[config.mk]
export PLATFORM = ihp-sg13g2
export DESIGN_NAME = seg7_scan_ctrl
export DESIGN_NICKNAME = d
export VERILOG_FILES = /design/src/rtl/seg7_scan_ctrl.sv
export SDC_FILE = /design/constraint.sdc
export NUM_CORES = 1
export LEC_CHECK = 0
export BUFFER_PORTS_ARGS = -buffer_cell sg13g2_buf_2
export CORE_ASPECT_RATIO = 1.75
export CORE_MARGIN = 24
export CORE_UTILIZATION = 60
export CTS_BUF_LIST = sg13g2_buf_8
export CTS_CLUSTER_SIZE = 6
export DETAILED_ROUTE_END_ITERATION = 10
export PLACE_DENSITY_LB_ADDON = 0.25
export SKIP_LAST_GASP = 1
export SYNTH_ARGS = -nofsm -noshare
export SYNTH_HDL_FRONTEND = slang
export SYNTH_SLANG_ARGS = --single-unit
export TNS_END_PERCENT = 1
[constraint.sdc]
create_clock -name clk -period 1.52 [get_ports clk]
set_input_delay 0.38 -clock clk [delete_from_list [all_inputs] [get_ports clk]]
set_output_delay 0.38 -clock clk [all_outputs]
set_load 0.005 [all_outputs]
[src/rtl/seg7_scan_ctrl.sv]
// seg7_scan_ctrl: time-multiplexed scan controller for NUM_DIGITS common-cathode
// seven-segment digits sharing one segment bus.
//
// Writes land in a shadow register file and are copied into the displayed
// (active) file at the last cycle of a frame. This keeps a multi-digit value
// from appearing half-updated. Each digit slot is DWELL clocks long. The first
// BLANK clocks are dark, which prevents ghosting while the digit select
// switches. The remaining clocks are PWM-dimmed by 'brightness'.
//
// Segment bit order on seg_out: bit 0 = a, 1 = b, 2 = c, 3 = d, 4 = e,
// 5 = f, 6 = g. Every output is high when active.

module seg7_scan_ctrl #(
    parameter int NUM_DIGITS = 4,
    parameter int DWELL      = 250,
    parameter int BLANK      = 8
) (
    input  logic                          clk,
    input  logic                          reset,
    input  logic                          enable,
    input  logic                          wr_valid,
    output logic                          wr_ready,
    input  logic [$clog2(NUM_DIGITS)-1:0] wr_addr,
    input  logic [3:0]                    wr_data,
    input  logic                          wr_dp,
    input  logic [3:0]                    brightness,
    output logic [6:0]                    seg_out,
    output logic                          dp_out,
    output logic [NUM_DIGITS-1:0]         digit_sel,
    output logic                          frame_start
);

    // ------------------------------------------------------------------
    // Derived sizes and constants
    // ------------------------------------------------------------------
    localparam int AW    = $clog2(NUM_DIGITS);
    localparam int FRAME = NUM_DIGITS * DWELL;
    localparam int PW    = $clog2(FRAME);
    localparam int SW    = $clog2(DWELL);

    localparam logic [PW-1:0] P_LAST   = PW'(FRAME - 1);
    localparam logic [SW-1:0] S_LAST   = SW'(DWELL - 1);
    localparam logic [SW-1:0] S_SHOW   = SW'(BLANK);
    localparam logic [AW-1:0] D_LAST   = AW'(NUM_DIGITS - 1);
    localparam logic [AW:0]   ADDR_LIM = (AW + 1)'(NUM_DIGITS);

    // Scan state encoding
    localparam logic [1:0] ST_IDLE  = 2'd0;
    localparam logic [1:0] ST_BLANK = 2'd1;
    localparam logic [1:0] ST_SHOW  = 2'd2;

    // One digit entry: hex value plus decimal point
    typedef struct packed {
        logic [3:0] value;
        logic       dp;
    } digit_t;

    // ------------------------------------------------------------------
    // Hex to seven-segment decoder (bit 0 = a ... bit 6 = g)
    // ------------------------------------------------------------------
    function automatic logic [6:0] seg7(input logic [3:0] value);
        logic [6:0] seg;
        case (value)
            4'h0:    seg = 7'h3F;
            4'h1:    seg = 7'h06;
            4'h2:    seg = 7'h5B;
            4'h3:    seg = 7'h4F;
            4'h4:    seg = 7'h66;
            4'h5:    seg = 7'h6D;
            4'h6:    seg = 7'h7D;
            4'h7:    seg = 7'h07;
            4'h8:    seg = 7'h7F;
            4'h9:    seg = 7'h6F;
            4'hA:    seg = 7'h77;
            4'hB:    seg = 7'h7C;
            4'hC:    seg = 7'h39;
            4'hD:    seg = 7'h5E;
            4'hE:    seg = 7'h79;
            default: seg = 7'h71;
        endcase
        return seg;
    endfunction

    // ------------------------------------------------------------------
    // Registers
    // ------------------------------------------------------------------
    logic [1:0]            state_q, state_d;
    logic [PW-1:0]         p_q, p_d;        // frame phase
    logic [SW-1:0]         s_q, s_d;        // position inside the digit slot
    logic [AW-1:0]         d_q, d_d;        // digit index being scanned
    logic [3:0]            q_q, q_d;        // PWM phase inside SHOW

    digit_t                shadow_q [NUM_DIGITS];
    digit_t                active_q [NUM_DIGITS];

    logic [6:0]            seg_q, seg_d;
    logic                  dp_q, dp_d;
    logic [NUM_DIGITS-1:0] sel_q, sel_d;
    logic                  fs_q, fs_d;

    // ------------------------------------------------------------------
    // Combinational control
    // ------------------------------------------------------------------
    logic [1:0] cur_state;
    logic       s_wrap;
    logic       p_wrap;
    logic       commit;
    logic       lit;
    logic       wr_fire;

    // Effective state of this cycle: IDLE while disabled. The first enabled
    // cycle after IDLE acts as BLANK at p = 0.
    // NOTE: every variable assigned in an always_comb gets a default at the top, so no path can leave it unassigned and infer a latch.
    always_comb begin
        cur_state = ST_IDLE;
        if (enable) begin
            case (state_q)
                ST_SHOW: cur_state = ST_SHOW;
                default: cur_state = ST_BLANK;
            endcase
        end
    end

    // Phase counters, next state and the commit / handshake decision
    always_comb begin
        s_wrap  = (s_q == S_LAST);
        p_wrap  = (p_q == P_LAST);
        commit  = enable && p_wrap;

        s_d     = s_wrap ? '0 : s_q + 1'b1;
        p_d     = p_wrap ? '0 : p_q + 1'b1;
        d_d     = d_q;
        if (s_wrap) begin
            d_d = (d_q == D_LAST) ? '0 : d_q + 1'b1;
        end

        case (cur_state)
            ST_BLANK: state_d = (s_d == S_SHOW) ? ST_SHOW : ST_BLANK;
            ST_SHOW:  state_d = s_wrap ? ST_BLANK : ST_SHOW;
            default:  state_d = ST_IDLE;
        endcase

        // The PWM phase restarts from 0 on every SHOW entry.
        q_d = (cur_state == ST_SHOW) ? q_q + 1'b1 : 4'd0;

        // Dropping enable restarts the frame from the beginning.
        if (!enable) begin
            s_d     = '0;
            p_d     = '0;
            d_d     = '0;
            q_d     = 4'd0;
            state_d = ST_IDLE;
        end
    end

    // Handshake: the only busy cycle is the commit cycle, so a write can never
    // race the shadow-to-active copy. This path is combinational from
    // 'enable', because an interrupted last cycle does not commit.
    assign wr_ready = ~commit;
    assign wr_fire  = wr_valid && wr_ready && ({1'b0, wr_addr} < ADDR_LIM);

    // Next output values, computed from this cycle's state and counters
    always_comb begin
        lit   = (cur_state == ST_SHOW) && (q_q < brightness);
        sel_d = '0;
        seg_d = 7'h00;
        dp_d  = 1'b0;
        if (lit) begin
            sel_d = NUM_DIGITS'(1) << d_q;
            seg_d = seg7(active_q[d_q].value);
            dp_d  = active_q[d_q].dp;
        end
        fs_d  = enable && (p_q == '0);
    end

    // ------------------------------------------------------------------
    // Sequential logic
    // ------------------------------------------------------------------

    // Scan FSM and counters; reset is synchronous and overrides everything
    // NOTE: sequential state uses non-blocking assignments so every register samples its pre-edge value regardless of statement order.
    always_ff @(posedge clk) begin
        if (reset) begin
            state_q <= ST_IDLE;
            p_q     <= '0;
            s_q     <= '0;
            d_q     <= '0;
            q_q     <= 4'd0;
        end else begin
            state_q <= state_d;
            p_q     <= p_d;
            s_q     <= s_d;
            d_q     <= d_d;
            q_q     <= q_d;
        end
    end

    // Shadow file: accepted writes stage here until the next frame commit
    // NOTE: both register files are reset on purpose, so a reset discards staged writes and the display restarts from all zeros.
    always_ff @(posedge clk) begin
        if (reset) begin
            for (int i = 0; i < NUM_DIGITS; i++) begin
                shadow_q[i] <= '0;
            end
        end else if (wr_fire) begin
            shadow_q[wr_addr] <= '{value: wr_data, dp: wr_dp};
        end
    end

    // Active file: the whole shadow file is copied in at the last frame cycle
    always_ff @(posedge clk) begin
        if (reset) begin
            for (int i = 0; i < NUM_DIGITS; i++) begin
                active_q[i] <= '0;
            end
        end else if (commit) begin
            for (int i = 0; i < NUM_DIGITS; i++) begin
                active_q[i] <= shadow_q[i];
            end
        end
    end

    // Output registers: one cycle of latency from the scan position
    always_ff @(posedge clk) begin
        if (reset) begin
            seg_q <= 7'h00;
            dp_q  <= 1'b0;
            sel_q <= '0;
            fs_q  <= 1'b0;
        end else begin
            seg_q <= seg_d;
            dp_q  <= dp_d;
            sel_q <= sel_d;
            fs_q  <= fs_d;
        end
    end

    assign seg_out     = seg_q;
    assign dp_out      = dp_q;
    assign digit_sel   = sel_q;
    assign frame_start = fs_q;

endmodule

==> impl_metrics.env, run 1 <==
export IMPL_status="complete, but fails checks"
export IMPL_failed_checks="max-fanout violations"
export IMPL_clk_pin_slew_worst_paths_ps=30
export IMPL_crit_slowest_cell="and4_2"
export IMPL_netlist_area_mm2=0.00677
export IMPL_maxCapViolations=0
export IMPL_yosysSeqAreaShare_pct=58.6
export IMPL_skew_ps=3.44
export IMPL_final_cell_mix="dfrbpq_1, tiehi, inv_1"
export IMPL_arrival_ps=1050
export IMPL_fill_cells=489
export IMPL_rrSetupSlack_ps=190
export IMPL_power_frac_comb_pct=2.6
export IMPL_path_cells="and3_1 -> and4_2 -> inv_2 -> buf_2"
export IMPL_syn_inst=355
export IMPL_critical_path_class="reg2out"
export IMPL_r2r_end="active_q[2][2]$_SDFFCE_PN0P_"
export IMPL_r2r_start="p_q[1]$_SDFF_PP0_"
export IMPL_fmax_mhz=699
export IMPL_ys_ff_latch=81
export IMPL_dr_total_vias=2685
export IMPL_hold_path_class="reg2reg"
export IMPL_antenna_found_initial=0
export IMPL_synthTopCellsByArea="dfrbpq_1, nor2_1, a22oi_1"
export IMPL_seqPwrFrac_pct=65.8
export IMPL_period_share_pct=94.1
export IMPL_cts_buffers=17
export IMPL_multiInputGateArea_mm2=0.00247
export IMPL_drtPass1Iterations=4
export IMPL_clk_latency_ps=230
export IMPL_hpwl_um=7790
export IMPL_whs_ps=296
export IMPL_p_int_uw=3800
export IMPL_cts_tree="built"
export IMPL_clock_tree_root_cell="buf_8"
export IMPL_place_inst=469
export IMPL_yosys_warnings=1
export IMPL_syn_avg_cell_area_um2=19.1
export IMPL_portBuffers=28
export IMPL_ir_worst_vdd_mv=4.75
export IMPL_p_sw_share_pct=14.4
export IMPL_drcViolationCount=0
export IMPL_synth_top_area_share_pct=58.6
export IMPL_cts_resized_gates=0
export IMPL_cts_hold_buf=0
export IMPL_clk_path_buf_depth=2
export IMPL_grt_ovfl_total=0
export IMPL_endpoint_kind="primary output"
export IMPL_grt_pass1_vias=2676
export IMPL_synth_flop_cell="dfrbpq_1"
export IMPL_fin_nets=503
export IMPL_drt_iter0_markers=204
export IMPL_crit_end="wr_ready"
export IMPL_cts_htree_levels=4
export IMPL_ios=29
export IMPL_wl_um=10200
export IMPL_cp_startpoint="p_q[1]$_SDFF_PP0_"
export IMPL_die_height_um=189
export IMPL_fanout_violations=1
export IMPL_ys_types=34
export IMPL_synth_largest_area_cell="dfrbpq_1"
export IMPL_core_area_mm2=0.0109
export IMPL_setup_tns_ps=0
export IMPL_reg2reg_depth=7
export IMPL_taps=0
export IMPL_syn2layout_area_growth_pct=19.4
export IMPL_path_max_fanout=7
export IMPL_post_layout_nonfiller_instances=501
export IMPL_antenna_cells=0
export IMPL_startpoint_type="flop"
export IMPL_drtAntennaViolNets=0
export IMPL_seq_area_mm2=0.00397
export IMPL_clkSinkCount=81
export IMPL_min_period_ps=1430
export IMPL_place_gp_congestion=0.510
export IMPL_slew_viol_final=0
export IMPL_hold_viol_final=0
export IMPL_max_stage_delay_ps=250
export IMPL_worst_pin_slew_ps=368
export IMPL_leakage_uw=0.216
export IMPL_cts_setup_buffers=0
export IMPL_grt_max_degree=17
export IMPL_power_density_mw_per_mm2=549
export IMPL_slew_headroom_pct=85.3
export IMPL_setup_violations_final=0
export IMPL_row_count=36
export IMPL_p_sw_uw=640
export IMPL_rsz0062_at_grt="false"
export IMPL_critical_path_required_ps=1140
export IMPL_dieArea_mm2=0.0242
export IMPL_initial_utilization_pct=62.1
export IMPL_clkPwrFrac_pct=31.6
export IMPL_wl_per_cell_um=20.3
export IMPL_grt_usage_pct=6.16
export IMPL_drive_above_1_share_pct=10.2
export IMPL_vias_per_cell=5.36
export IMPL_fp_dieW_um=128
export IMPL_grt_pass1_wl_um=16600
[kinds of logic after synthesis]
family | share of synthesized area, %
buf+inv | 4.82
other cells | 0.107
compound gates | 8.32
simple gates | 18.6
mux | 5.76
xor+xnor | 3.86
flops | 58.6
[area by class of cell]
class	instances	share of cell area, %
flip-flops and latches	81	49.1
multi-input cells	228	30.6
tie cells	81	7.27
repair buffers	50	5.16
clock buffers	17	4.96
inverters	29	1.97
clock inverters	15	1.01
[cell usage after synthesis (4+ instances only)]
master,count
a22oi_1,22
o21ai_1,15
nor2b_1,18
mux2_1,11
a221oi_1,4
buf_2,7
nor2_1,35
a21oi_1,13
nand2_1,24
dfrbpq_1,81
nor3_1,9
buf_1,5
and2_1,7
nand2b_1,10
mux4_1,5
xnor2_1,8
xor2_1,10
nand4_1,5
inv_1,28
nand3b_1,6
nand3_1,10
[per-stage QoR]
| stage | total power [µW] | instance area, µm² | util (%) | setup slack, ps |
|---|---|---|---|---|
| 6_report | 4440 | 8090 | 74.2 | 90.4 |
| 5_1_grt | 4570 | 8090 | 74.2 | 1.99 |
| 4_1_cts | 4470 | 8090 | 74.2 | 83.2 |
| 3_5_place_dp | 3060 | 7610 | 69.7 | 52.8 |
| 3_3_place_gp | 3060 | 7610 | 69.7 | 74.0 |
| 2_1_floorplan | 3030 | 7360 | - | 272 |
[critical path: cells and delay by family, from the launching register on]
family	cells	cell delay [ps]
buf+inv	2	130
flops	1	210
simple gates	2	480
[sequential cells by signal (all words and copies together) (netlist names), named ones only]
signal       cells
s_q              8
dp_out           1
digit_sel        4
active_q        20
frame_start      1
state_q          2
seg_out          7
shadow_q        20
q_q              4
d_q              2
p_q             10
[routing by layer]
| layer | track usage [%] | vias up | wire (µm) |
|---|---|---|---|
| Metal4 | 0.0560 | 0 | 317 |
| Metal5 | 0 | - | 0 |
| Metal3 | 8.34 | 70 | 3680 |
| Metal2 | 17.1 | 1128 | 6170 |
| Metal1 | - | 1487 | - |
[power by group through the flow]
stage | logic [µW] | registers [µW] | clock network (µW)
6_report | 115 | 2920 | 1400
4_1_cts | 111 | 2920 | 1440
2_1_floorplan | 79.7 | 2950 | 0
3_3_place_gp | 108 | 2950 | 0
5_1_grt | 130 | 2920 | 1520
3_5_place_dp | 111 | 2950 | 0
[how the worst min path moves through the flow]
| stage | startpoint | end | slack [ps] | cells after the start |
|---|---|---|---|---|
| after floorplan | d_q[0]$_SDFFE_PP0P_ | digit_sel[2]$_SDFF_PP0_ | 260 | 1 |
| after global placement | d_q[0]$_SDFFE_PP0P_ | digit_sel[0]$_SDFF_PP0_ | 280 | 1 |
| after detailed placement | d_q[0]$_SDFFE_PP0P_ | digit_sel[2]$_SDFF_PP0_ | 290 | 1 |
| after CTS | d_q[0]$_SDFFE_PP0P_ | digit_sel[2]$_SDFF_PP0_ | 290 | 1 |
| after global routing | shadow_q[0][3]$_SDFFCE_PN0P_ | active_q[0][3]$_SDFFCE_PN0P_ | 320 | 2 |
| final | d_q[0]$_SDFFE_PP0P_ | digit_sel[2]$_SDFF_PP0_ | 300 | 1 |
Power figures use the tool's default switching activity.
==> inputs of run 2 (changes only) <==
--- a/config.mk
+++ b/config.mk
@@ -5,13 +5,13 @@
 export SDC_FILE = /design/constraint.sdc
 export NUM_CORES = 1
 export LEC_CHECK = 0
-export BUFFER_PORTS_ARGS = -buffer_cell sg13g2_buf_2
 export CORE_ASPECT_RATIO = 1.75
 export CORE_MARGIN = 24
-export CORE_UTILIZATION = 60
-export CTS_BUF_LIST = sg13g2_buf_8
+export CORE_UTILIZATION = 61
+export CTS_BUF_LIST = sg13g2_buf_16
 export CTS_CLUSTER_SIZE = 6
 export DETAILED_ROUTE_END_ITERATION = 10
+export DONT_BUFFER_PORTS = 1
 export PLACE_DENSITY_LB_ADDON = 0.25
 export SKIP_LAST_GASP = 1
 export SYNTH_ARGS = -nofsm -noshare
==> impl_metrics.env, run 2 (synthesized netlist as in run 1, its figures left out) <==
export IMPL_fmax_mhz=743
export IMPL_drtAntennaViolNets=0
export IMPL_metal3_usage_pct=8.24
export IMPL_place_inst=439
export IMPL_drt_iter0_markers=267
export IMPL_dr_total_vias=2677
export IMPL_cts_buffers=17
export IMPL_post_layout_nonfiller_instances=471
export IMPL_failed_checks="max-fanout violations"
export IMPL_grt_usage_pct=6.37
export IMPL_hold_path_class="in2reg"
export IMPL_rsz0062_at_grt="false"
export IMPL_wl_um=10200
export IMPL_seq_area_mm2=0.00397
export IMPL_min_period_ps=1350
export IMPL_clkSinkCount=81
export IMPL_grt_ovfl_total=0
export IMPL_cts_resized_gates=0
export IMPL_fill_cells=435
export IMPL_ir_worst_vdd_mv=4.42
export IMPL_drcViolationCount=0
export IMPL_grt_pass1_vias=2651
export IMPL_slew_headroom_pct=85.9
export IMPL_dieArea_mm2=0.0239
export IMPL_leakage_uw=0.215
export IMPL_multiInputGateArea_mm2=0.00247
export IMPL_endpoint_kind="primary output"
export IMPL_power_density_mw_per_mm2=653
export IMPL_hold_viol_final=0
export IMPL_final_cell_mix="dfrbpq_1, tiehi, inv_1"
export IMPL_cts_tree="built"
export IMPL_period_share_pct=88.5
export IMPL_wl_per_cell_um=21.7
export IMPL_antenna_found_initial=0
export IMPL_row_count=36
export IMPL_fanout_violations=1
export IMPL_clock_tree_root_cell="buf_16"
export IMPL_grtUsagemetal4_pct=0.361
export IMPL_critical_path_required_ps=1140
export IMPL_grt_pass1_wl_um=16700
export IMPL_clk_pin_slew_worst_paths_ps=20
export IMPL_worst_pin_slew_ps=354
export IMPL_drive_above_1_share_pct=4.67
export IMPL_core_area_mm2=0.0108
export IMPL_hpwl_um=7420
export IMPL_antenna_cells=0
export IMPL_startpoint_type="flop"
export IMPL_clk_latency_ps=220
export IMPL_setup_tns_ps=0
export IMPL_drtPass1Iterations=4
export IMPL_use_metal2_pct=17.8
export IMPL_skew_ps=9.82
export IMPL_busiest_layer="Metal2"
export IMPL_path_max_fanout=7
export IMPL_top_regs="active_q x20, shadow_q x20, p_q x10"
export IMPL_slew_viol_final=0
export IMPL_total_power_uw=5350
export IMPL_grt_max_degree=25
export IMPL_critical_path_class="reg2out"
export IMPL_vias_per_cell=5.68
export IMPL_status="complete, but fails checks"
export IMPL_taps=0
export IMPL_die_height_um=187
export IMPL_cts_htree_levels=4
export IMPL_arrival_ps=970
export IMPL_place_gp_congestion=0.528
export IMPL_clk_path_buf_depth=2
export IMPL_cts_hold_buf=0
export IMPL_initial_utilization_pct=62.9
export IMPL_fin_nets=473
export IMPL_setup_violations_final=0
export IMPL_fp_dieW_um=128
export IMPL_maxCapViolations=0
export IMPL_ios=29
export IMPL_portBuffers=0
export IMPL_syn2layout_area_growth_pct=20.9
export IMPL_cts_setup_buffers=0
run 2: cell count changes in the layout (fill, tap and decap cells not counted):
cell | previous run | this run
buf_1 | 20 | 19
buf_16 | 0 | 17
buf_2 | 30 | 1
buf_8 | 17 | 0
run 2: critical path, cell delays in order, from the launching register on:
cell and delay (ps):
dfrbpq_1 210, and3_1 220, and4_2 250, inv_2 60
run 2: path summary, 6_finish.rpt:
kind / start / endpoint / slack (ps) / cells past startpoint
hold / removal: reset / shadow_q[2][1]$_SDFFCE_PN0P_ / 220 / 1
hold reg to reg: d_q[0]$_SDFFE_PP0P_ / digit_sel[2]$_SDFF_PP0_ / 290 / 1
setup reg to reg: p_q[1]$_SDFF_PP0_ / shadow_q[1][4]$_SDFFCE_PN0P_ / 190 / 6
setup / recovery: p_q[1]$_SDFF_PP0_ / wr_ready / 170 / 3
run 2: where the power goes:
part	internal [µW]	total (µW)	switching, µW
logic	35.3	91.4	56.1
registers	2920	2930	10.3
clock network	1640	2330	689
run 2: area by class of cell:
class | instances | share of cell area [%]
sequential | 81 | 48.5
clock inverter | 15 | 0.997
timing repair buffer | 20 | 1.79
inverter | 29 | 1.95
multi-input combinational | 228 | 30.2
tie | 81 | 7.18
clock buffer | 17 | 9.42
run 2: layer usage:
layer	routed length, µm	vias up
Metal3	3750	78
Metal5	0	-
Metal2	6000	1166
Metal1	-	1433
Metal4	461	0
run 2: stage by stage:
stage | area (µm²) | hold WS (ps) | setup WS (ps) | util [%]
floorplan | 7360 | 262 | 272 | -
global placement | 7340 | 275 | 151 | 68.1
detailed placement | 7340 | 282 | 115 | 68.1
CTS | 8190 | 215 | 166 | 76.0
global route | 8190 | 208 | 86.0 | 76.0
finish | 8190 | 217 | 175 | 76.0
==> inputs of run 3 (changes only) <==
--- a/config.mk
+++ b/config.mk
@@ -12,6 +12,7 @@
 export CTS_CLUSTER_SIZE = 6
 export DETAILED_ROUTE_END_ITERATION = 10
 export DONT_BUFFER_PORTS = 1
+export GPL_TIMING_DRIVEN = 0
 export PLACE_DENSITY_LB_ADDON = 0.25
 export SKIP_LAST_GASP = 1
 export SYNTH_ARGS = -nofsm -noshare
==> impl_metrics.env, run 3 (synthesized netlist as in run 1, its figures left out) <==
export IMPL_wl_per_cell_um=21.8
export IMPL_grt_usage_pct=6.32
export IMPL_cts_setup_buffers=0
export IMPL_power_density_mw_per_mm2=646
export IMPL_min_period_ps=1390
export IMPL_clk_latency_ps=210
export IMPL_drive_above_1_share_pct=6.68
export IMPL_cts_resized_gates=0
export IMPL_ir_worst_vdd_mv=3.89
export IMPL_top_regs="active_q x20, shadow_q x20, p_q x10"
export IMPL_initial_utilization_pct=62.9
export IMPL_rsz0062_at_grt="false"
export IMPL_rrSetupSlack_ps=140
export IMPL_placed_area_mm2=0.00744
export IMPL_final_cell_mix="dfrbpq_1, tiehi, inv_1"
export IMPL_reg2reg_depth=8
export IMPL_clock_tree_root_cell="buf_16"
export IMPL_r2r_start="p_q[1]$_SDFF_PP0_"
export IMPL_place_gp_congestion=0.521
export IMPL_final_cell_area_mm2=0.00830
export IMPL_grt_max_degree=17
export IMPL_row_count=36
export IMPL_critical_path_class="in2reg"
export IMPL_ios=29
export IMPL_hold_viol_final=0
export IMPL_worst_pin_slew_ps=349
export IMPL_fill_cells=431
export IMPL_setup_violations_final=0
export IMPL_clk_path_buf_depth=2
export IMPL_antenna_cells=0
export IMPL_arrival_ps=1450
export IMPL_cts_hold_buf=0
export IMPL_setup_slack_ps=134
export IMPL_post_layout_nonfiller_instances=479
export IMPL_path_max_fanout=8
export IMPL_dp_slack_ps=-88.8
export IMPL_period_share_pct=91.2
export IMPL_fanout_violations=1
export IMPL_dr_total_vias=2752
export IMPL_crit_end="seg_out[4]$_SDFF_PP0_"
export IMPL_slew_headroom_pct=86.1
export IMPL_drcViolationCount=0
export IMPL_grt_pass1_vias=2647
export IMPL_die_height_um=187
export IMPL_portBuffers=0
export IMPL_syn2layout_area_growth_pct=22.4
export IMPL_cts_htree_levels=4
export IMPL_r2r_end="active_q[2][1]$_SDFFCE_PN0P_"
export IMPL_critical_path_required_ps=1590
export IMPL_drtAntennaViolNets=0
export IMPL_hpwl_um=7940
export IMPL_failed_checks="max-fanout violations"
export IMPL_clk_pin_slew_worst_paths_ps=20
export IMPL_endpoint_kind="flop"
export IMPL_antenna_found_initial=0
export IMPL_skew_ps=3.98
export IMPL_wl_um=10500
export IMPL_status="complete, but fails checks"
export IMPL_grt_ovfl_total=0
export IMPL_place_inst=447
export IMPL_clkSinkCount=81
export IMPL_core_area_mm2=0.0108
export IMPL_cp_startpoint="reset"
export IMPL_vias_per_cell=5.75
export IMPL_fin_nets=481
export IMPL_dieArea_mm2=0.0239
export IMPL_fp_dieW_um=128
export IMPL_drt_iter0_markers=247
export IMPL_setup_tns_ps=0
export IMPL_fmax_mhz=722
export IMPL_leakage_uw=0.208
export IMPL_grt_pass1_wl_um=16600
export IMPL_cts_buffers=17
export IMPL_hold_path_class="in2reg"
export IMPL_startpoint_type="input port"
export IMPL_cts_tree="built"
export IMPL_drtPass1Iterations=4
export IMPL_taps=0
export IMPL_slew_viol_final=0
export IMPL_maxCapViolations=0
[run 3: cell types whose count changed in the layout (fill, tap and decap cells not counted)]
| cell | previous run | this run |
|---|---|---|
| buf_1 | 19 | 17 |
| buf_8 | 0 | 1 |
| buf_4 | 0 | 3 |
| buf_2 | 1 | 7 |
[run 3: critical path, stage by stage]
cell and delay [ps]:
buf_2 90, nor2b_2 170, nand2_1 200, a21oi_1 110, nand3_1 120, buf_2 120
buf_1 150, a221oi_1 120
[run 3: per-layer routing]
layer	track usage (%)	up-vias	routed length, µm
Metal1	-	1451	-
Metal2	17.7	1223	6370
Metal3	8.09	78	3730
Metal4	0.437	0	359
Metal5	0	-	0
[run 3: how the worst min path moves through the flow]
stage | startpoint | endpoint | slack (ps) | cells after the start
floorplan | d_q[0]$_SDFFE_PP0P_ | digit_sel[2]$_SDFF_PP0_ | 260 | 1
finish | wr_data[3] | shadow_q[3][4]$_DFFE_PP_ | 270 | 2
detailed placement | shadow_q[3][4]$_DFFE_PP_ | shadow_q[3][4]$_DFFE_PP_ | 290 | 2
CTS | wr_data[3] | shadow_q[3][4]$_DFFE_PP_ | 250 | 2
global route | wr_data[3] | shadow_q[3][4]$_DFFE_PP_ | 250 | 2
global placement | d_q[0]$_SDFFE_PP0P_ | digit_sel[2]$_SDFF_PP0_ | 270 | 1
[run 3: stage by stage]
stage	power [µW]	hold slack, ps	util (%)
floorplan	3030	262	-
global placement	3040	270	68.2
detailed placement	3050	291	69.1
CTS	5380	253	77.0
global route	5480	251	77.0
finish	5360	274	77.0
[run 3: final cells by class]
type / count / area (µm²) / area share, %
Buffer: 16 / 167 / 2.01
Tie cell: 81 / 588 / 7.09
Multi-Input combinational cell: 228 / 2470 / 29.8
Clock buffer: 17 / 771 / 9.30
Inverter: 29 / 160 / 1.92
Clock inverter: 15 / 81.6 / 0.984
Sequential cell: 81 / 3970 / 47.8
Timing Repair Buffer: 12 / 87.1 / 1.05
[run 3: report_power, final]
part | internal, µW | total, µW | switching, µW
Sequential | 2920 | 2930 | 10.0
Combinational | 38.8 | 103 | 64.2
Clock | 1640 | 2330 | 688
Total | 4600 | 5360 | 762
